--- config.mk ---
export PLATFORM = asap7
export DESIGN_NAME = recv
export DESIGN_NICKNAME = d
export VERILOG_FILES = /design/src/rtl/uart_pkg.sv /design/src/rtl/rx_fifo.sv /design/src/rtl/recv.sv
export SDC_FILE = /design/constraint.sdc
export NUM_CORES = 1
export LEC_CHECK = 0
export ABC_CLOCK_PERIOD_IN_PS = 422
export BUFFER_PORTS_ARGS = -buffer_cell BUFx2_ASAP7_75t_R
export CORE_ASPECT_RATIO = 0.8
export CORE_UTILIZATION = 35
export CORNER = TC
export CTS_BUF_LIST = BUFx4_ASAP7_75t_R BUFx8_ASAP7_75t_R
export CTS_CLUSTER_SIZE = 24
export DETAILED_ROUTE_END_ITERATION = 12
export GPL_TIMING_DRIVEN = 0
export HOLD_SLACK_MARGIN = 5.0
export PLACE_DENSITY_LB_ADDON = 0.1
export SLEW_MARGIN = 10
export SYNTH_ARGS = -nofsm -noshare
export SYNTH_HDL_FRONTEND = slang
export SYNTH_SLANG_ARGS = --single-unit
--- constraint.sdc ---
# times in ps, capacitances in fF
create_clock -name clk -period 422 [get_ports clk]
set_clock_uncertainty 15 [all_clocks]
set_input_delay 21.1 -clock clk [delete_from_list [all_inputs] [get_ports clk]]
set_output_delay 21.1 -clock clk [all_outputs]
set_load 0.5 [all_outputs]
--- src/rtl/uart_pkg.sv ---
// Shared UART definitions used by the receiver and the transmitter.
package uart_pkg;

  // Receiver frame-tracking states
  typedef enum logic [1:0] {
    IDLE  = 2'd0,
    START = 2'd1,
    DATA  = 2'd2,
    STOP  = 2'd3
  } rx_state_e;

  // Data-length encodings carried on tlen
  localparam logic [1:0] TLEN_5 = 2'b00;
  localparam logic [1:0] TLEN_6 = 2'b01;
  localparam logic [1:0] TLEN_7 = 2'b10;
  localparam logic [1:0] TLEN_8 = 2'b11;

  // Oversampling ratio and the tick index of the bit centre
  localparam int OVS = 16;
  localparam int MID = 8;

  // Number of data bits in a frame for a given tlen code
  function automatic logic [3:0] data_bits(input logic [1:0] len);
    logic [3:0] n;
    case (len)
      TLEN_5:  n = 4'd5;
      TLEN_6:  n = 4'd6;
      TLEN_7:  n = 4'd7;
      TLEN_8:  n = 4'd8;
      default: n = 4'd8;
    endcase
    return n;
  endfunction

endpackage

--- src/rtl/rx_fifo.sv ---
// First-word fall-through FIFO holding received bytes.
// Pointers carry one extra wrap bit so full and empty are told apart by the MSB.
module rx_fifo #(
  parameter int DEPTH  = 16,
  parameter int DATA_W = 8
) (
  input  logic              clk,
  input  logic              rst,
  input  logic              wr_en,
  input  logic [DATA_W-1:0] wdata,
  input  logic              rd_en,
  output logic [DATA_W-1:0] rdata,
  output logic              empty,
  output logic              full
);

  localparam int AW = $clog2(DEPTH);
  localparam logic [AW:0] PTR_ONE = {{AW{1'b0}}, 1'b1};

  logic [DATA_W-1:0] mem [DEPTH];
  logic [AW:0]       wptr;
  logic [AW:0]       rptr;
  logic [DATA_W-1:0] last_q;
  logic              do_push;
  logic              do_pop;

  assign empty   = (wptr == rptr);
  assign full    = (wptr[AW] != rptr[AW]) && (wptr[AW-1:0] == rptr[AW-1:0]);
  assign do_pop  = rd_en && !empty;
  // A push into a full FIFO is only accepted when a pop frees the slot in the same cycle
  assign do_push = wr_en && (!full || do_pop);
  // Head is visible while data is present; otherwise the last popped byte is held
  assign rdata   = empty ? last_q : mem[rptr[AW-1:0]];

  // Storage array, written on accepted pushes
  always_ff @(posedge clk) begin
    if (do_push) begin
      mem[wptr[AW-1:0]] <= wdata;
    end
  end

  // Pointer and held-output update
  always_ff @(posedge clk or posedge rst) begin
    if (rst) begin
      wptr   <= '0;
      rptr   <= '0;
      last_q <= '0;
    end else begin
      if (do_push) begin
        wptr <= wptr + PTR_ONE;
      end
      if (do_pop) begin
        rptr   <= rptr + PTR_ONE;
        last_q <= mem[rptr[AW-1:0]];
      end
    end
  end

endmodule

--- src/rtl/recv.sv ---
// UART receiver: 16x oversampled deserialiser feeding an RX FIFO.
// Frame is one start bit, 5..8 data bits LSB first, one stop bit, no parity.
module recv
  import uart_pkg::*;
#(
  parameter int BAUD_DIV0  = 54,
  parameter int BAUD_DIV1  = 651,
  parameter int FIFO_DEPTH = 16
) (
  input  logic       clk,
  input  logic       rst,
  input  logic       bclk_mode,
  input  logic [1:0] tlen,
  input  logic       rx_in,
  input  logic       rd_en,
  input  logic       err_clr,
  output logic [7:0] rdata,
  output logic       rx_empty,
  output logic       rx_full,
  output logic       frame_err,
  output logic       overrun
);

  localparam int DIV_MAX = (BAUD_DIV0 > BAUD_DIV1) ? BAUD_DIV0 : BAUD_DIV1;
  localparam int DIV_W   = $clog2(DIV_MAX + 1);
  localparam logic [DIV_W-1:0] DIV_LAST0 = DIV_W'(BAUD_DIV0 - 1);
  localparam logic [DIV_W-1:0] DIV_LAST1 = DIV_W'(BAUD_DIV1 - 1);
  localparam logic [3:0]       SCNT_MID  = 4'(MID - 1);
  localparam logic [3:0]       SCNT_END  = 4'(OVS - 1);

  logic             sync1;
  logic             rx_s;
  logic             rx_prev;
  logic             fall;

  logic [DIV_W-1:0] div_cnt;
  logic [DIV_W-1:0] div_last;
  logic             mode_q;
  logic             tick;

  rx_state_e        state;
  logic [3:0]       scnt;
  logic [2:0]       bcnt;
  logic [1:0]       len_q;
  logic [3:0]       last_bit;
  logic [7:0]       sh;

  logic             push_vld_p1;
  logic [7:0]       push_data_p1;
  logic             ovr_set;

  // Two-flop synchroniser plus one history flop for edge detection; idles high
  always_ff @(posedge clk or posedge rst) begin
    if (rst) begin
      sync1   <= 1'b1;
      rx_s    <= 1'b1;
      rx_prev <= 1'b1;
    end else begin
      sync1   <= rx_in;
      rx_s    <= sync1;
      rx_prev <= rx_s;
    end
  end

  assign fall     = rx_prev && !rx_s;
  assign div_last = bclk_mode ? DIV_LAST1 : DIV_LAST0;

  // Free-running 16x tick divider; a baud-select change restarts the count
  always_ff @(posedge clk or posedge rst) begin
    if (rst) begin
      div_cnt <= '0;
      mode_q  <= 1'b0;
      tick    <= 1'b0;
    end else begin
      mode_q <= bclk_mode;
      tick   <= 1'b0;
      if (mode_q != bclk_mode) begin
        div_cnt <= '0;
      end else if (div_cnt >= div_last) begin
        div_cnt <= '0;
        tick    <= 1'b1;
      end else begin
        div_cnt <= div_cnt + 1'b1;
      end
    end
  end

  assign last_bit = data_bits(len_q) - 4'd1;

  // Frame FSM: start qualification, bit sampling, stop check and push request
  always_ff @(posedge clk or posedge rst) begin
    if (rst) begin
      state        <= IDLE;
      scnt         <= '0;
      bcnt         <= '0;
      len_q        <= '0;
      sh           <= '0;
      push_vld_p1  <= 1'b0;
      push_data_p1 <= '0;
      frame_err    <= 1'b0;
    end else begin
      push_vld_p1 <= 1'b0;
      if (err_clr) begin
        frame_err <= 1'b0;
      end
      case (state)
        IDLE: begin
          if (fall) begin
            scnt  <= '0;
            len_q <= tlen;
            state <= START;
          end
        end
        START: begin
          if (tick) begin
            if (scnt == SCNT_MID) begin
              if (!rx_s) begin
                scnt  <= '0;
                bcnt  <= '0;
                sh    <= '0;
                state <= DATA;
              end else begin
                state <= IDLE;
              end
            end else begin
              scnt <= scnt + 4'd1;
            end
          end
        end
        DATA: begin
          if (tick) begin
            scnt <= scnt + 4'd1;
            if (scnt == SCNT_END) begin
              sh[bcnt] <= rx_s;
              if ({1'b0, bcnt} == last_bit) begin
                state <= STOP;
              end else begin
                bcnt <= bcnt + 3'd1;
              end
            end
          end
        end
        STOP: begin
          if (tick) begin
            scnt <= scnt + 4'd1;
            if (scnt == SCNT_END) begin
              if (rx_s) begin
                push_vld_p1  <= 1'b1;
                push_data_p1 <= sh;
              end else begin
                frame_err <= 1'b1;
              end
              state <= IDLE;
            end
          end
        end
        default: state <= IDLE;
      endcase
    end
  end

  // ---- stage p1: completed byte enters the FIFO ----
  rx_fifo #(
    .DEPTH  (FIFO_DEPTH),
    .DATA_W (8)
  ) u_fifo (
    .clk   (clk),
    .rst   (rst),
    .wr_en (push_vld_p1),
    .wdata (push_data_p1),
    .rd_en (rd_en),
    .rdata (rdata),
    .empty (rx_empty),
    .full  (rx_full)
  );

  // A push into a full FIFO with no simultaneous pop loses the byte
  assign ovr_set = push_vld_p1 && rx_full && !rd_en;

  // Sticky overrun flag; a new event wins over a clear in the same cycle
  always_ff @(posedge clk or posedge rst) begin
    if (rst) begin
      overrun <= 1'b0;
    end else begin
      overrun <= ovr_set || (overrun && !err_clr);
    end
  end

endmodule

==> reports/qor.csv <==
metric;value;unit
crit_path_start_kind;flop;
place.gp.congestion;0.574;
detail_route.first_pass.iterations;4;
max-vdd-ir-drop;2.72;mV
grt_pass1_wl;5.21;mm
worst_pin_slew;124;ps
yosys_warnings;1;
fill_cells;1962;
crit_top_cell;BUFx6f;
die_w;24.7;um
maxSlewViolCount;0;
overflow;0;
synth.area.top_cells;DFFHQNx1 (26%), DFFASRHQNx1 (17%), AOI21x1 (11%), NAND2x1 (7.1%), AND2x2 (7.0%);
synth_area_per_cell;0.137;um^2
p_leak;145;nW
min_period_over_period;96.5;%
p_total;1.59;mW
powerDensity;9950;nW/um^2
holdPathStages;6;
end_kind;output port;
insertion_delay;69;ps
clock_sinks;191;
regArea;61.2;um^2
finalHoldViolations;0;
first_iter_violations;254;
status;finished, final reports clean;
grt_max_degree;23;
routedWlPerCell;2.68;um
maxCapViolCount;0;
dieHeight;20.1;um
tritoncts;done;
synth_top_area_cell;DFFHQNx1;
clk_pin_slew;21;ps
reg2reg_depth;8;
netlist_instances;1051;
synth_cell_types;41;
fmax;2.45;GHz
initial_core_util;35.7;%
ys.flop_type;DFFHQNx1;
drive_above_1_share;35.9;%
diodes;0;
wl_m3;1.51;mm
placementRows;66;
cpPeakStageDelay;61;ps
cp.depth;9;
synth_compound_area_share;24.7;%
routed_wl;3.55;mm
wl_m2;1.77;mm
synth_comb_area_leader;compound AO/OA/AOI/OAI gates;
async_flop_share;33.0;%
worstPathRequired;386;ps
synth-simple-area-share;22.7;%
io_buffer_count;19;
synthAdderAreaFrac;0;%
cp_max_fo;10;
path_buf_inv;4;
cts_root_buf;BUFx8;
path_delay_family;compound AO/OA/AOI/OAI gates;
grt_pass1_vias;8439;
slowest_stage;DFFASRHQNx1;
cts_max_level;4;
m4_length;242;um
place_hpwl;2.60;mm
ios;20;
whs;12.6;ps
syn2layout_area_growth;11.4;%
drt-vias-per-instance;7.50;
multi_input_area;71.7;um^2
ys_ff_latch;191;
maxSlewHeadroom;61.3;%
min_path_type;input pin to flop;
dr_total_vias;9955;
ys_seq_area_share;42.6;%
nets;1190;
ant_nets;0;
grt_setup_unrepaired;false;
groute.usage.overall;8.68;%
cts-buffers-inserted;17;
tns;0;ps
synth.top_cell.area_share;26.0;%
core-area;403;um^2
cp.arrival;371;ps
path_class;flop to output port;
crit_path_cell_trace;BUFx6f, BUFx6f, BUFx4f, NAND2x1, OA211x2, OA33x2, AND3x1, OA21x2, BUFx2;
synth_area;144;um^2
cts_max_path_buffers;2;
drcViolationCount;0;
dieArea;497;um^2
layout_min_cycle_time;407;ps
setup_violations;0;
synth-xor-area-share;2.37;%
[state kept, by name, summed over array words and instances, names as in the netlist]
| name | count |
|---|---|
| tick | 1 |
| state | 2 |
| rx_prev | 1 |
| div_cnt | 10 |
| u_fifo.rptr | 5 |
| sh | 8 |
| u_fifo.wptr | 5 |
| bcnt | 3 |
| overrun | 1 |
| scnt | 4 |
| u_fifo.mem | 128 |
| sync1 | 1 |
| len_q | 2 |
| push_data_p1 | 8 |
| rx_s | 1 |
| push_vld_p1 | 1 |
| u_fifo.last_q | 8 |
| frame_err | 1 |
| mode_q | 1 |
[area by class of cell]
class | count | share of cell area (%)
tie cells | 63 | 1.72
well taps | 132 | 2.40
inverters | 93 | 2.57
clock buffers | 17 | 1.86
clock inverters | 15 | 1.51
repair buffers | 51 | 2.66
plain buffers | 79 | 4.33
flip-flops and latches | 191 | 38.2
multi-input cells | 686 | 44.7
[cell families after synthesis]
group / Yosys count
and+or+nand+nor: 357
AOI/OAI and AO/OA: 308
DFF: 191
buffers and inverters: 173
xor gates and xnor gates: 21
other: 1
[worst min-delay path, cell delays in order]
cell and delay (ps):
BUFx2 13, BUFx2 15, BUFx2 15, INVx1 7, BUFx2 19, AO32x1 19
[cell usage in the layout (no fill, tap or decap), types with 6 or more instances in the layout]
cell	Yosys	routed
OR3x1	20	20
AO21x1	35	35
NOR2x1	10	10
AND4x1	10	10
AND2x2	115	115
AND3x1	37	37
OR5x1	12	12
OR4x1	15	15
AO32x1	10	10
DFFASRHQNx1	63	63
OA21x2	45	45
AO221x1	8	8
DFFHQNx1	128	128
XNOR2x2	14	14
AOI21x1	132	132
OAI21x1	6	6
TIEHIx1	1	63
BUFx8	0	17
OA211x2	55	55
OR2x2	11	11
INVx1	92	90
BUFx3	17	21
BUFx2	56	96
NAND2x1	117	117
BUFx6f	5	7
[synth_stat cells (2+ instances only)]
| master | count |
|---|---|
| NAND2x1 | 117 |
| NOR2x1 | 10 |
| AND5x1 | 2 |
| OA21x2 | 45 |
| NOR3x1 | 3 |
| BUFx2 | 56 |
| INVx1 | 92 |
| BUFx3 | 17 |
| AO211x2 | 2 |
| XNOR2x2 | 14 |
| BUFx12f | 2 |
| OA31x2 | 4 |
| DFFHQNx1 | 128 |
| OAI21x1 | 6 |
| AO33x2 | 4 |
| AOI21x1 | 132 |
| XOR2x2 | 4 |
| OA33x2 | 4 |
| OR2x2 | 11 |
| AND2x2 | 115 |
| XNOR2x1 | 3 |
| AND4x1 | 10 |
| AND3x1 | 37 |
| NAND2x2 | 2 |
| AO21x1 | 35 |
| OR3x1 | 20 |
| OR4x1 | 15 |
| OR5x1 | 12 |
| AO221x1 | 8 |
| AO32x1 | 10 |
| BUFx6f | 5 |
| DFFASRHQNx1 | 63 |
| OA211x2 | 55 |
[what timing repair did]
item,in CTS,in global routing
resized for setup,6,3
endpoints found under the setup margin,8,6
hold buffers,26,0
cloned,1,0
setup buffers,3,0
hold endpoints to repair,41,0
[stage by stage]
stage / instances / setup slack, ps / area (um^2) / utilization, %
final: 1327 / 14.6 / 160 / 39.7
after global routing: 1327 / 0.337 / 160 / 39.7
after CTS: 1328 / 4.79 / 160 / 39.7
after detailed placement: 1266 / 56.5 / 152 / 37.8
after global placement: 1264 / 34.8 / 152 / 37.6
after floorplan: 1113 / 112 / 147 / -
[report_power, final]
group          switching (mW)  total, mW  internal [mW]  leakage, nW
Combinational           0.339      0.657          0.318          102
Clock                   0.223      0.382          0.160         6.03
Sequential             0.0290      0.555          0.526         37.1
[final timing paths]
| check | to | from | slack [ps] |
|---|---|---|---|
| worst max register to register | u_fifo.rptr[4] | u_fifo.rptr[0] | 60 |
| worst min register to register | rx_s | sync1 | 31 |
| worst max-delay path | rdata[3] | u_fifo.rptr[0] | 15 |
| worst min-delay path | overrun | err_clr | 13 |
| max in group asynchronous | sh[7] | rst | 290 |
| min in group asynchronous | sync1 | rst | 27 |
[metal layers]
| metal | vias to the layer above | track usage [%] | share of wire, % |
|---|---|---|---|
| M6 | 0 | 0 | 0 |
| M4 | 32 | 2.23 | 6.8 |
| M7 | - | 0 | 0 |
| M1 | 3775 | - | - |
| M5 | 0 | 1.39 | 0.90 |
| M2 | 5722 | 24.3 | 50 |
| M3 | 426 | 14.8 | 43 |
Power figures use the tool's default switching activity.
